--- config.mk ---
export PLATFORM = ihp-sg13g2
export DESIGN_NAME = hier_node_responder
export DESIGN_NICKNAME = d
export VERILOG_FILES = /design/src/rtl/hier_node_pkg.sv /design/src/rtl/hier_timeout_ctr.sv /design/src/rtl/hier_node_responder.sv
export SDC_FILE = /design/constraint.sdc
export NUM_CORES = 1
export LEC_CHECK = 0
export BUFFER_PORTS_ARGS = -buffer_cell sg13g2_buf_2
export CAP_MARGIN = 20
export CORE_MARGIN = 24
export CORE_UTILIZATION = 50
export DETAILED_ROUTE_END_ITERATION = 10
export GPL_TIMING_DRIVEN = 1
export MAX_ROUTING_LAYER = Metal4
export PLACE_DENSITY = 0.74
export SETUP_SLACK_MARGIN = 0.4
export SKIP_CTS_REPAIR_TIMING = 1
export SLEW_MARGIN = 15
export SYNTH_ARGS = -nofsm -noshare
export SYNTH_HDL_FRONTEND = slang
export SYNTH_SLANG_ARGS = --single-unit
--- constraint.sdc ---
create_clock -name clk -period 2.23 [get_ports clk]
set_input_delay 0.1115 -clock clk [delete_from_list [all_inputs] [get_ports clk]]
set_output_delay 0.1115 -clock clk [all_outputs]
set_load 0.02 [all_outputs]
--- src/rtl/hier_node_pkg.sv ---
// Shared types, default parameters and helpers for the hierarchy response node.
package hier_node_pkg;

  typedef enum logic [1:0] {
    IDLE = 2'd0,
    WAIT = 2'd1,
    RESP = 2'd2
  } node_state_e;

  localparam int DEF_NUM_CHILDREN = 5;
  localparam int DEF_ID_W         = 8;
  localparam int DEF_TIMEOUT_CYC  = 1024;
  localparam int MAX_CHILDREN     = 32;

  // Number of set bits in a (zero-extended) child mask.
  function automatic logic [5:0] popcount(input logic [MAX_CHILDREN-1:0] v);
    logic [5:0] c;
    c = '0;
    for (int i = 0; i < MAX_CHILDREN; i++) begin
      c = c + {5'b0, v[i]};
    end
    return c;
  endfunction

endpackage

--- src/rtl/hier_timeout_ctr.sv ---
// Free-running wait timer: cleared while idle, counts while enabled,
// flags the final cycle of the allowed window.
module hier_timeout_ctr #(
  parameter int MAX_CYC = 1024
) (
  input  logic clk,
  input  logic rst_n,
  input  logic clr_i,
  input  logic en_i,
  output logic tc_o
);

  localparam int CW = (MAX_CYC > 2) ? $clog2(MAX_CYC) : 1;

  logic [CW-1:0] cnt_q;
  logic [CW-1:0] cnt_d;

  // Next count: clear has priority over counting.
  always_comb begin
    cnt_d = cnt_q;
    if (clr_i) begin
      cnt_d = '0;
    end else if (en_i) begin
      cnt_d = cnt_q + CW'(1);
    end
  end

  // Count register.
  always_ff @(posedge clk or negedge rst_n) begin
    if (!rst_n) begin
      cnt_q <= '0;
    end else begin
      cnt_q <= cnt_d;
    end
  end

  assign tc_o = (cnt_q == CW'(MAX_CYC - 1));

endmodule

--- src/rtl/hier_node_responder.sv ---
// One node of the request hierarchy: fans a parent request out to all
// children, collects one response per child and returns an aggregate.
module hier_node_responder
  import hier_node_pkg::*;
#(
  parameter int NUM_CHILDREN = DEF_NUM_CHILDREN,
  parameter int ID_W         = DEF_ID_W,
  parameter int TIMEOUT_CYC  = DEF_TIMEOUT_CYC
) (
  input  logic                              clk,
  input  logic                              rst_n,
  input  logic                              up_req_valid,
  output logic                              up_req_ready,
  input  logic [ID_W-1:0]                   up_req_id,
  output logic                              up_rsp_valid,
  input  logic                              up_rsp_ready,
  output logic [ID_W-1:0]                   up_rsp_id,
  output logic                              up_rsp_err,
  output logic [$clog2(NUM_CHILDREN+1)-1:0] up_rsp_cnt,
  output logic                              up_rsp_timeout,
  output logic [NUM_CHILDREN-1:0]           dn_req_valid,
  input  logic [NUM_CHILDREN-1:0]           dn_req_ready,
  output logic [ID_W-1:0]                   dn_req_id,
  input  logic [NUM_CHILDREN-1:0]           dn_rsp_valid,
  input  logic [NUM_CHILDREN-1:0]           dn_rsp_err,
  output logic                              busy
);

  // Handshake rule on every port pair: a transfer happens on the rising
  // edge where valid and ready are both high; valid never depends on ready.
  // Child responses are single-cycle strobes without backpressure.

  localparam int CNT_W = $clog2(NUM_CHILDREN + 1);

  node_state_e state_q, state_d;

  logic [ID_W-1:0]         id_q, id_d;
  logic [NUM_CHILDREN-1:0] req_mask_q, req_mask_d;
  logic [NUM_CHILDREN-1:0] pend_q, pend_d;
  logic                    err_q, err_d;
  logic [CNT_W-1:0]        cnt_q, cnt_d;
  logic                    timeout_q, timeout_d;

  logic [NUM_CHILDREN-1:0] req_hs, acc, mask_upd, pend_upd;
  logic [MAX_CHILDREN-1:0] acc_ext;
  logic [5:0]              acc_pop;
  logic                    done, tc;

  hier_timeout_ctr #(
    .MAX_CYC (TIMEOUT_CYC)
  ) u_timer (
    .clk   (clk),
    .rst_n (rst_n),
    .clr_i (state_q == IDLE),
    .en_i  (state_q == WAIT),
    .tc_o  (tc)
  );

  // Per-cycle child bookkeeping: a response counts only if its request is
  // already pending or handshakes in this same cycle.
  always_comb begin
    req_hs   = req_mask_q & dn_req_ready;
    acc      = dn_rsp_valid & (pend_q | req_hs);
    acc_ext  = '0;
    acc_ext[NUM_CHILDREN-1:0] = acc;
    acc_pop  = popcount(acc_ext);
    mask_upd = req_mask_q & ~req_hs;
    pend_upd = (pend_q | req_hs) & ~acc;
    done     = (mask_upd == '0) && (pend_upd == '0);
  end

  // State register.
  always_ff @(posedge clk or negedge rst_n) begin
    if (!rst_n) begin
      state_q <= IDLE;
    end else begin
      state_q <= state_d;
    end
  end

  // Next-state logic; completion takes precedence over timeout.
  always_comb begin
    state_d = state_q;
    case (state_q)
      IDLE:    if (up_req_valid)  state_d = WAIT;
      WAIT:    if (done || tc)    state_d = RESP;
      RESP:    if (up_rsp_ready)  state_d = IDLE;
      default: state_d = IDLE;
    endcase
  end

  // Output decode from registered state only.
  always_comb begin
    up_req_ready = (state_q == IDLE);
    up_rsp_valid = (state_q == RESP);
    busy         = (state_q != IDLE);
    dn_req_valid = (state_q == WAIT) ? req_mask_q : '0;
  end

  // Datapath next values: capture on accept, accumulate in WAIT, hold in RESP.
  always_comb begin
    id_d       = id_q;
    req_mask_d = req_mask_q;
    pend_d     = pend_q;
    err_d      = err_q;
    cnt_d      = cnt_q;
    timeout_d  = timeout_q;
    case (state_q)
      IDLE: begin
        if (up_req_valid) begin
          id_d       = up_req_id;
          req_mask_d = '1;
          pend_d     = '0;
          err_d      = 1'b0;
          cnt_d      = '0;
          timeout_d  = 1'b0;
        end
      end
      WAIT: begin
        cnt_d = CNT_W'(int'(cnt_q) + int'(acc_pop));
        err_d = err_q | (|(acc & dn_rsp_err));
        if (done) begin
          req_mask_d = mask_upd;
          pend_d     = pend_upd;
          timeout_d  = 1'b0;
        end else if (tc) begin
          // Give up on stragglers: withdraw requests and forget pending ones.
          req_mask_d = '0;
          pend_d     = '0;
          timeout_d  = 1'b1;
        end else begin
          req_mask_d = mask_upd;
          pend_d     = pend_upd;
        end
      end
      default: ;
    endcase
  end

  // Datapath registers.
  always_ff @(posedge clk or negedge rst_n) begin
    if (!rst_n) begin
      id_q       <= '0;
      req_mask_q <= '0;
      pend_q     <= '0;
      err_q      <= 1'b0;
      cnt_q      <= '0;
      timeout_q  <= 1'b0;
    end else begin
      id_q       <= id_d;
      req_mask_q <= req_mask_d;
      pend_q     <= pend_d;
      err_q      <= err_d;
      cnt_q      <= cnt_d;
      timeout_q  <= timeout_d;
    end
  end

  assign up_rsp_id      = id_q;
  assign up_rsp_err     = err_q;
  assign up_rsp_cnt     = cnt_q;
  assign up_rsp_timeout = timeout_q;
  assign dn_req_id      = id_q;

endmodule

### Word-level counts from Yosys, hierarchy flattened

Index checks and enable logic that the tools add are counted.

| storage, ports and cells | value |
|---|---|
| flip-flop bits (word level) | 35 |
| output and inout bits | 29 |

| cells by class | value |
|---|---|
| reductions and logical operators | 12 |
| multiplexer cells | 22 |
| eq/ne operators | 7 |
| bitwise operators | 9 |
| add/subtract/negate cells | 6 |

Operators by type and width:

| kind | count |
|---|---|
| 5-bit 2-to-1 mux | 7 |
| 5-bit AND | 5 |
| 10-bit 2-to-1 mux | 2 |
| 5-bit case mux with 2 select lines | 2 |
| 10-bit by 1-bit adder with 10-bit output (second input constant) | 1 |
| 10-bit == test (second input constant) | 1 |
| 5-bit logical NOT | 2 |
| 5-bit NOT | 2 |
| 3-bit by 1-bit adder with 3-bit output | 2 |
| 2-bit 2-to-1 mux | 3 |
| 2-bit case mux with 3 select lines | 1 |
| 3-bit case mux with 2 select lines | 1 |
| 3-bit AND reduction | 2 |
| 5-bit OR | 1 |
| 5-bit OR reduction | 1 |
| 2-bit != test (second input constant) | 2 |
| 1-bit case mux with 2 select lines | 2 |
| 2-bit AND reduction | 2 |
| 2-bit nonzero test | 2 |
| 2-bit by 1-bit adder with 3-bit output | 1 |
| 3-bit adder | 1 |
| 1-bit 2-to-1 mux | 3 |
| 3-bit 2-to-1 mux | 1 |
| 3-bit != test (second input constant) | 1 |
| 8 further kinds | 8 |

### Logic depth before layout (Yosys ltp)

Gate-level depths: netlist of the first run.

| depth | value |
|---|---|
| depth after elaboration | 10 |
| depth in mapped cells | 10 |
| mapped depth without buffers | 7 |

### Modules after synthesis

Synthesis of the first run repeated with hierarchy kept, for this count alone.

| second synthesis, totals | value |
|---|---|
| cell total of the unflattened synthesis | 274 |
| area, all modules | 4,080.1 um2 |

By module, submodules not included:

| module | times used | cells each | area each (um2) |
|---|---|---|---|
| hier_node_responder | 1 | 223 | 3,174.7 |
| hier_timeout_ctr | 1 | 51 | 905.4 |

### Worst setup path before layout of the first run

OpenSTA, ideal clock, no wires.

| timing path | value |
|---|---|
| kind | register to register |
| from | reg u_timer.cnt_q[0] |
| to | reg pend_q[1] |
| setup slack | 868 ps |
| arrival | 1,243 ps |
| setup time | 119 ps |
| stages on the path, launching flop included | 10 |
| path through | dfrbpq_1 -> and4_1 -> buf_2 -> and4_1 -> and3_1 -> buf_2 -> nand2b_1 -> buf_4 -> o21ai_1 -> a21o_1 |

| between the ends | value |
|---|---|
| cells in the longest elaborated chain, start to end | 4 |

Ends and longest elaborated chain:

| item | line | source |
|---|---|---|
| start: declaration | hier_timeout_ctr.sv:15 | `logic [CW-1:0] cnt_q;` |
| start signal: assignment | hier_timeout_ctr.sv:33 | `cnt_q <= cnt_d;` |
| 10-bit == test | hier_timeout_ctr.sv:37 | `assign tc_o = (cnt_q == CW'(MAX_CYC - 1));` |
| 5-bit 2-to-1 mux | hier_node_responder.sv:126 | `end else if (tc) begin` |
| 5-bit 2-to-1 mux | hier_node_responder.sv:122 | `if (done) begin` |
| 5-bit case mux with 2 select lines | hier_node_responder.sv:108 | `case (state_q)` |
| end signal: assignment | hier_node_responder.sv:152 | `pend_q <= pend_d;` |
| end: declaration | hier_node_responder.sv:39 | `logic [NUM_CHILDREN-1:0] pend_q, pend_d;` |

No other way between the ends.
A chain may end at the register's enable or synchronous reset.

### Worst setup path after layout of the first run

| timing path | value |
|---|---|
| from | reg u_timer.cnt_q[0] |
| to | reg pend_q[2] |

The elaborated chain is that of the path after synthesis.

==> results of run 1 <==
[metal layers]
| layer | up-vias | global-route usage [%] | wire (um) |
|---|---|---|---|
| Metal4 | 0 | 0 | 182 |
| Metal5 | - | - | 0 |
| Metal1 | 1007 | - | - |
| Metal3 | 33 | 9.62 | 3510 |
| Metal2 | 825 | 15.1 | 4070 |
[worst max-delay path by stage]
stage	depth (start not counted)	from	to	slack, ns
floorplan	9	u_timer.cnt_q[0]$_DFFE_PN0P_	pend_q[1]$_DFFE_PN0P_	0.87
global placement	7	u_timer.cnt_q[0]$_DFFE_PN0P_	pend_q[4]$_DFFE_PN0P_	0.73
detailed placement	7	u_timer.cnt_q[0]$_DFFE_PN0P_	pend_q[2]$_DFFE_PN0P_	0.67
CTS	7	u_timer.cnt_q[0]$_DFFE_PN0P_	pend_q[2]$_DFFE_PN0P_	0.66
global route	7	u_timer.cnt_q[0]$_DFFE_PN0P_	pend_q[2]$_DFFE_PN0P_	0.53
finish	7	u_timer.cnt_q[0]$_DFFE_PN0P_	pend_q[2]$_DFFE_PN0P_	0.64
[synth_stat cells]
| master | n |
|---|---|
| a21o_1 | 9 |
| a21o_2 | 1 |
| a21oi_1 | 9 |
| a221oi_1 | 2 |
| a22oi_1 | 8 |
| and2_1 | 11 |
| and3_1 | 1 |
| and4_1 | 2 |
| buf_1 | 12 |
| buf_2 | 2 |
| buf_4 | 3 |
| dfrbpq_1 | 35 |
| inv_1 | 18 |
| mux2_1 | 9 |
| mux2_2 | 1 |
| nand2_1 | 19 |
| nand2b_1 | 11 |
| nand3_1 | 8 |
| nand4_1 | 7 |
| nor2_1 | 14 |
| nor2b_1 | 6 |
| nor3_1 | 7 |
| nor4_1 | 2 |
| o21ai_1 | 39 |
| or2_1 | 2 |
| or3_1 | 2 |
| or4_1 | 2 |
| xnor2_1 | 4 |
[cells by family after synthesis]
family                 synth area share (%)
multiplexers                           4.92
XOR/XNOR                               1.56
AND/OR/NAND/NOR                        22.6
AO/OA/AOI/OAI                          18.3
buffers and inverters                  6.62
flip-flops                             46.0
[area by class of cell]
class                   count  area, sq um
flip-flops and latches     35         1710
multi-input cells         176         1760
clock buffers               9          131
inverters                  18         98.0
repair buffers             70          608
fillers                   419         2800
clock inverters             5         27.2
[per-stage QoR]
| stage | hold slack (ns) | total power [uW] | cell area, sq um | util [%] | worst slack [ns] |
|---|---|---|---|---|---|
| floorplan | 0.209 | 1980 | 3720 | - | 0.868 |
| global placement | 0.287 | 2300 | 4180 | 58.6 | 0.730 |
| detailed placement | 0.289 | 2330 | 4180 | 58.6 | 0.670 |
| CTS | 0.0623 | 2640 | 4340 | 60.8 | 0.657 |
| global route | 0.0456 | 2800 | 4340 | 60.8 | 0.533 |
| finish | 0.0765 | 2610 | 4340 | 60.8 | 0.644 |
[sequential cells by signal, summed over array words and instances, names as in the netlist]
signal          count
state_q             2
up_rsp_err          1
req_mask_q          5
up_rsp_timeout      1
pend_q              5
u_timer.cnt_q      10
dn_req_id           8
up_rsp_cnt          3
[power breakdown]
part           internal (uW)  switching [uW]  total, uW
clock network            154             148        302
logic                    433             610       1040
registers               1150             120       1270
[placed cells by master, fill, tap and decap left out, types with 4 or more instances in the layout]
master,netlist,final
buf_1,12,15
inv_1,18,23
o21ai_1,39,39
xnor2_1,4,4
nand2_1,19,19
nand3_1,8,8
nand2b_1,11,11
buf_2,2,55
nand4_1,7,7
a21oi_1,9,9
a22oi_1,8,8
buf_4,3,9
mux2_1,9,9
nor3_1,7,7
and2_1,11,11
dfrbpq_1,35,35
a21o_1,9,9
nor2_1,14,14
nor2b_1,6,6
==> impl_metrics.env, run 1 <==
export IMPL_hold_violations=0
export IMPL_min_from="up_req_id[3]"
export IMPL_areaGrowthSynthToFinish_pct=16.6
export IMPL_ys_warn_count=1
export IMPL_critical_path_cell_chain="and4_1, and4_1, and3_1, nand2b_1, buf_1, o21ai_1, a21o_1"
export IMPL_drc=0
export IMPL_rr_worst_depth=7
export IMPL_routed_wirelength_mm=7.76
export IMPL_status="finished, final reports clean"
export IMPL_synth_fp_nets=273
export IMPL_regToRegEndpoint="pend_q[2]$_DFFE_PN0P_"
export IMPL_avgRoutedWirePerCell_um=24.8
export IMPL_die_w_um=134
export IMPL_die_y_um=134
export IMPL_place_hpwl_mm=6.29
export IMPL_clk_latency_ns=0.22
export IMPL_cp_max_fo=8
export IMPL_grt_pass1_wl_mm=12.0
export IMPL_diodes=0
export IMPL_arrival_ns=1.69
export IMPL_irDropWorstVdd_v=0.00614
export IMPL_cp_num_buf_inv=1
export IMPL_die_area_sq_um=18000
export IMPL_drive_gt1_share_pct=21.1
export IMPL_cp_common_cell="and4_1"
export IMPL_grtUsageTotal_pct=8.38
export IMPL_dpl_cell_count=299
export IMPL_synthesis_area_sq_um=3720
export IMPL_numCtsBuffers=9
export IMPL_htree_levels=3
export IMPL_slew_violations=0
export IMPL_finalSetupTns_ns=0
export IMPL_cts_tree="done"
export IMPL_grt_max_degree=9
export IMPL_antenna_found_initial=0
export IMPL_p_leak_uw=0.193
export IMPL_tapCellCount=0
export IMPL_start_kind="register"
export IMPL_r2r_slack_ns=0.64
export IMPL_hold_depth=2
export IMPL_synth_cells=246
export IMPL_cp_top_family="simple AND/OR/NAND/NOR gates"
export IMPL_synth_top_area_share_pct=46.0
export IMPL_hp_class="in -> reg"
export IMPL_period_minus_slack_ns=1.59
export IMPL_rows=22
export IMPL_io_pins=56
export IMPL_worstPathRequired_ns=2.34
export IMPL_clock_sinks=35
export IMPL_gr_total_overflow=0
export IMPL_worst_hold_path_endpoint="dn_req_id[3]$_DFFE_PN0P_"
export IMPL_skew_ns=0.00449
export IMPL_synth_area_per_cell_sq_um=15.1
export IMPL_rsz0062_at_grt="false"
export IMPL_r2r_start="u_timer.cnt_q[0]$_DFFE_PN0P_"
export IMPL_clk_pin_slew_worst_paths_ns=0.04
export IMPL_critPathSlowestCell="dfrbpq_1"
export IMPL_via_per_inst=5.96
export IMPL_clock_fmax_mhz=631
export IMPL_synth_cell_type_count=28
export IMPL_grt_pass1_vias=1921
export IMPL_maxCapViolCount=0
export IMPL_synth_area_leaders="dfrbpq_1, o21ai_1, mux2_1, nand2_1, a21o_1"
export IMPL_final_net_count=337
export IMPL_p_per_area_nw_per_um2=602
export IMPL_synth_seq_cells=35
export IMPL_min_period_over_period_pct=71.1
export IMPL_num_vias=1865
export IMPL_worstMarginPinSlew_ns=0.273
export IMPL_critPathKind="reg -> reg"
export IMPL_synth_top_area_cell="dfrbpq_1"
export IMPL_core_sq_um=7150
export IMPL_finalSetupViolations=0
export IMPL_drv_fanout=0
export IMPL_drt_iter0_markers=107
export IMPL_finalNonFillerCells=313
export IMPL_dr_pass1_iters=4
export IMPL_numPortBuffers=55
export IMPL_ant_nets=0
export IMPL_cp_end_kind="register"
export IMPL_cts_root_buf="buf_4"
export IMPL_yosysSeqAreaShare_pct=46.0
export IMPL_initial_core_util_pct=52.1
export IMPL_worst_path_largest_cell_delay_ns=0.25
export IMPL_routabilityCongestion=0.675
export IMPL_cts_path_max_buffers=2
export IMPL_relSlewSlack_pct=89.1
(Power assumes the default switching activity.)
==> inputs of run 2 (changes only) <==
Clock period 2.23 ns to 1.47 ns, I/O delays scaled along.
==> run 2 against run 1 <==
Register-to-register slack got worse by 0.53 ns. Cell count is 9.6% higher. Fmax increased by 17%. Count of clock-buffer cells in the layout rose by 2. Wire length rose by 7.8%. Sequential cell count stayed put.
==> impl_metrics.env, run 2 (synthesis gave the netlist of run 1 again) <==
export IMPL_status="finished, final reports clean"
export IMPL_min_period_over_period_pct=92.3
export IMPL_start_kind="register"
export IMPL_numPortBuffers=55
export IMPL_dpl_cell_count=308
export IMPL_rsz0062_at_grt="true"
export IMPL_rr_worst_depth=8
export IMPL_routabilityCongestion=0.689
export IMPL_htree_levels=3
export IMPL_top_register="u_timer.cnt_q"
export IMPL_areaGrowthSynthToFinish_pct=27.5
export IMPL_numCtsBuffers=9
export IMPL_skew_ns=0.0102
export IMPL_hp_class="in -> reg"
export IMPL_avgRoutedWirePerCell_um=24.4
export IMPL_irDropWorstVdd_v=0.00534
export IMPL_cp_end_kind="register"
export IMPL_power_frac_seq_pct=44.7
export IMPL_critPathKind="reg -> reg"
export IMPL_antenna_found_initial=0
export IMPL_finalSetupViolations=0
export IMPL_grt_max_degree=9
export IMPL_io_pins=56
export IMPL_cellInternalPower_uw=2870
export IMPL_switching_share_pct=33.6
export IMPL_core_sq_um=7150
export IMPL_hold_depth=2
export IMPL_power_switching_uw=1450
export IMPL_comb_power_share_pct=44.0
export IMPL_die_w_um=134
export IMPL_slew_violations=0
export IMPL_tapCellCount=0
export IMPL_via_per_inst=6.01
export IMPL_clock_sinks=35
export IMPL_p_per_area_nw_per_um2=909
export IMPL_worstMarginPinSlew_ns=0.235
export IMPL_maxCapViolCount=0
export IMPL_placed_area_sq_um=4270
export IMPL_p_leak_uw=0.181
export IMPL_metal2_length_mm=4.14
export IMPL_grt_pass1_vias=2046
export IMPL_die_y_um=134
export IMPL_ant_nets=0
export IMPL_place_hpwl_mm=6.34
export IMPL_clk_pin_slew_worst_paths_ns=0.04
export IMPL_grtUsageTotal_pct=8.52
export IMPL_finish_utilization_pct=66.5
export IMPL_routed_wirelength_mm=8.37
export IMPL_fin_ws_ns=0.113
export IMPL_hold_violations=0
export IMPL_wl_metal3_mm=3.88
export IMPL_period_minus_slack_ns=1.36
export IMPL_cts_path_max_buffers=2
export IMPL_final_common_cell="buf_2"
export IMPL_num_vias=2062
export IMPL_relSlewSlack_pct=90.6
export IMPL_cp_max_fo=4
export IMPL_drv_fanout=0
export IMPL_arrival_ns=1.46
export IMPL_diodes=0
export IMPL_drt_iter0_markers=196
export IMPL_clock_fmax_mhz=737
export IMPL_drc=0
export IMPL_drive_gt1_share_pct=29.7
export IMPL_gr_total_overflow=0
export IMPL_pwr_share_clk_pct=11.3
export IMPL_worstPathRequired_ns=1.57
export IMPL_stdcell_area_sq_um=4750
export IMPL_largest_reg_flops=10
export IMPL_grt_pass1_wl_mm=12.3
export IMPL_finalNonFillerCells=343
export IMPL_final_net_count=365
export IMPL_cts_root_buf="buf_4"
export IMPL_dr_pass1_iters=4
export IMPL_final_cell_mix="buf_2, o21ai_1, buf_1"
export IMPL_dr_wl_metal4_um=349
export IMPL_clk_latency_ns=0.23
export IMPL_rows=22
export IMPL_cts_tree="done"
export IMPL_dp_slack_ns=0.0899
export IMPL_initial_core_util_pct=52.1
export IMPL_finalSetupTns_ns=0
export IMPL_die_area_sq_um=18000
## run 2: cell count changes in the layout (fill, tap and decap cells not counted), moves of 5 or more
cell      before  now
dfrbpq_2       0   10
buf_8          0    5
buf_1         15   34
dfrbpq_1      35   25
buf_2         55   60
nor2_1        14    9
nor2_2         0    5
## run 2: worst max-delay path, stage by stage (launching register included)
cell	delay, ns
dfrbpq_2	0.20
a21o_2	0.14
a221oi_1	0.15
buf_2	0.13
mux2_2	0.20
mux2_1	0.13
or2_1	0.14
nand4_1	0.05
nand4_1	0.11
## run 2: power by group through the flow
stage | logic, uW | registers [uW] | clock network [uW]
global route | 2090 | 1960 | 548
floorplan | 1050 | 1990 | 0
global placement | 1620 | 1940 | 0
finish | 1900 | 1930 | 487
CTS | 1650 | 1930 | 495
detailed placement | 1640 | 1950 | 0
## run 2: layout make-up
type                            count  area, sq um
Multi-Input combinational cell    176         1840
Clock buffer                       11          145
Timing Repair Buffer               98          909
Fill cell                         356         2400
Inverter                           18         98.0
Clock inverter                      5         27.2
Sequential cell                    35         1730
## run 2: path summary, 6_finish.rpt
check	from	to	slack, ns
worst min-delay path	up_req_id[1]	dn_req_id[1]$_DFFE_PN0P_	0.04
max in group asynchronous	rst_n	req_mask_q[3]$_DFFE_PN0P_	0.95
worst max-delay path	req_mask_q[2]$_DFFE_PN0P_	up_rsp_cnt[1]$_DFFE_PN0P_	0.11
worst min register to register	u_timer.cnt_q[5]$_DFFE_PN0P_	u_timer.cnt_q[5]$_DFFE_PN0P_	0.30
worst max register to register	req_mask_q[2]$_DFFE_PN0P_	up_rsp_cnt[1]$_DFFE_PN0P_	0.11
min in group asynchronous	rst_n	u_timer.cnt_q[4]$_DFFE_PN0P_	0.10
## run 2: routing by layer
| layer | part of all wire, % | track usage [%] | up-vias |
|---|---|---|---|
| Metal5 | 0 | - | - |
| Metal4 | 4.2 | 0.182 | 0 |
| Metal3 | 46 | 10.2 | 56 |
| Metal2 | 49 | 14.7 | 938 |
| Metal1 | - | - | 1068 |
## run 2: stage by stage
step	power [uW]	hold WS (ns)
after floorplan	3040	0.171
after global placement	3560	0.270
after detailed placement	3590	0.266
after CTS	4080	0.0351
after global routing	4600	0.0174
final	4320	0.0394
==> inputs of run 3 (changes only) <==
==> constraint.sdc (replaced) <==
create_clock -name clk -period 1.47 [get_ports clk]
set_input_delay 0.147 -clock clk [delete_from_list [all_inputs] [get_ports clk]]
set_output_delay 0.147 -clock clk [all_outputs]
set_load 0.02 [all_outputs]
==> run 3 against run 2 <==
Count of clock-buffer cells in the layout is the same. Die area is the same. Clock power shrank 2%. Cell area shrank 0.19%. Via count shrank 3.4%. Cell count shrank 0.87%. Sequential cell count is the same. Critical endpoint is now up_rsp_cnt[2]$_DFFE_PN0P_.
==> impl_metrics.env, run 3 (synthesis gave the netlist of run 1 again) <==
export IMPL_core_sq_um=7150
export IMPL_final_cell_mix="buf_2, o21ai_1, buf_1"
export IMPL_arrival_ns=1.51
export IMPL_initial_core_util_pct=52.1
export IMPL_stdcell_area_sq_um=4740
export IMPL_cp_max_fo=5
export IMPL_place_hpwl_mm=6.30
export IMPL_antenna_found_initial=0
export IMPL_grt_pass1_wl_mm=12.2
export IMPL_clock_sinks=35
export IMPL_cts_root_buf="buf_4"
export IMPL_wl_metal3_mm=3.87
export IMPL_metal4_usage_pct=0
export IMPL_irDropWorstVdd_v=0.00804
export IMPL_cp_top_family="compound AO/OA/AOI/OAI gates"
export IMPL_slew_violations=0
export IMPL_p_per_area_nw_per_um2=917
export IMPL_skew_ns=0.00613
export IMPL_dpl_cell_count=304
export IMPL_min_period_over_period_pct=96.1
export IMPL_rows=22
export IMPL_routabilityCongestion=0.690
export IMPL_drive_gt1_share_pct=28.5
export IMPL_routed_wirelength_mm=8.37
export IMPL_ant_nets=0
export IMPL_worstPathRequired_ns=1.56
export IMPL_cp_end_kind="register"
export IMPL_die_w_um=134
export IMPL_grt_pass1_vias=1960
export IMPL_cp_num_buf_inv=1
export IMPL_cp_common_cell="nand4_1"
export IMPL_clk_latency_ns=0.22
export IMPL_groute_layer_metal3_usage_pct=10.1
export IMPL_finalSetupViolations=0
export IMPL_tapCellCount=0
export IMPL_cts_path_max_buffers=2
export IMPL_gr_max_usage_layer="Metal2"
export IMPL_whs_ns=0.120
export IMPL_final_common_cell="buf_2"
export IMPL_die_y_um=134
export IMPL_gr_total_overflow=0
export IMPL_r2r_start="req_mask_q[2]$_DFFE_PN0P_"
export IMPL_final_net_count=362
export IMPL_finalNonFillerCells=340
export IMPL_hp_class="in -> reg"
export IMPL_die_area_sq_um=18000
export IMPL_grtUsageTotal_pct=8.39
export IMPL_p_leak_uw=0.178
export IMPL_diodes=0
export IMPL_clock_fmax_mhz=708
export IMPL_numPortBuffers=55
export IMPL_largest_reg_flops=10
export IMPL_dr_wl_metal4_um=187
export IMPL_critical_path_cell_chain="a21o_2, a221oi_1, buf_2, mux2_2, nand4_1, nand4_1, or3_1, a22oi_1"
export IMPL_maxCapViolCount=0
export IMPL_start_kind="register"
export IMPL_avgRoutedWirePerCell_um=24.6
export IMPL_status="finished, final reports clean"
export IMPL_period_minus_slack_ns=1.41
export IMPL_min_from="up_req_id[2]"
export IMPL_num_vias=1991
export IMPL_areaGrowthSynthToFinish_pct=27.3
export IMPL_drv_fanout=0
export IMPL_worstMarginPinSlew_ns=0.274
export IMPL_numCtsBuffers=9
export IMPL_critPathSlowestCell="dfrbpq_2"
export IMPL_hold_violations=0
export IMPL_placed_area_sq_um=4240
export IMPL_clk_pin_slew_worst_paths_ns=0.04
export IMPL_cts_tree="done"
export IMPL_io_pins=56
export IMPL_dr_pass1_iters=4
export IMPL_grt_max_degree=9
export IMPL_relSlewSlack_pct=89.1
export IMPL_drc=0
export IMPL_crit_start="req_mask_q[2]$_DFFE_PN0P_"
export IMPL_htree_levels=3
export IMPL_p_total_uw=4350
export IMPL_metal2_length_mm=4.31
export IMPL_rsz0062_at_grt="true"
export IMPL_drt_iter0_markers=130
export IMPL_via_per_inst=5.86
export IMPL_critPathKind="reg -> reg"
export IMPL_worst_path_largest_cell_delay_ns=0.20
export IMPL_top_register="u_timer.cnt_q"
export IMPL_use_metal2_pct=14.5
==> run 3: cell types whose count changed in the layout (fill, tap and decap cells not counted), sizes merged <==
cell and delta:
buf -3
==> run 3: area by class of cell <==
cell class	count	area, sq um
Clock buffer	11	145
Clock inverter	5	27.2
Fill cell	380	2400
Inverter	18	103
Multi-Input combinational cell	176	1820
Sequential cell	35	1730
Timing Repair Buffer	95	914
==> run 3: power breakdown <==
part           switching, uW  total (uW)  internal [uW]
Clock                    228         478            250
Sequential               183        1940           1750
Combinational           1050        1930            882
Total                   1460        4350           2890
==> run 3: layer usage <==
metal / up-vias / share of wire [%]
Metal1: 1064 / -
Metal2: 890 / 51
Metal3: 37 / 46
Metal4: 0 / 2.2
Metal5: - / 0
==> run 3: per-stage QoR <==
step / TNS (ns) / setup slack, ns / utilization [%]
floorplan: 0 / 0.190 / -
global placement: 0 / 0.0588 / 59.4
detailed placement: 0 / 0.0473 / 59.4
CTS: 0 / 0.0737 / 61.8
global route: -0.0246 / -0.0246 / 66.4
finish: 0 / 0.0572 / 66.4
==> run 3: final timing paths <==
kind	to	slack (ns)	depth (start not counted)
setup / recovery	up_rsp_cnt[2]$_DFFE_PN0P_	0.06	8
hold / removal	dn_req_id[2]$_DFFE_PN0P_	0.12	2
setup reg to reg	up_rsp_cnt[2]$_DFFE_PN0P_	0.06	8
hold reg to reg	u_timer.cnt_q[2]$_DFFE_PN0P_	0.30	1
max in group asynchronous	up_rsp_cnt[1]$_DFFE_PN0P_	0.99	2
min in group asynchronous	u_timer.cnt_q[8]$_DFFE_PN0P_	0.17	1
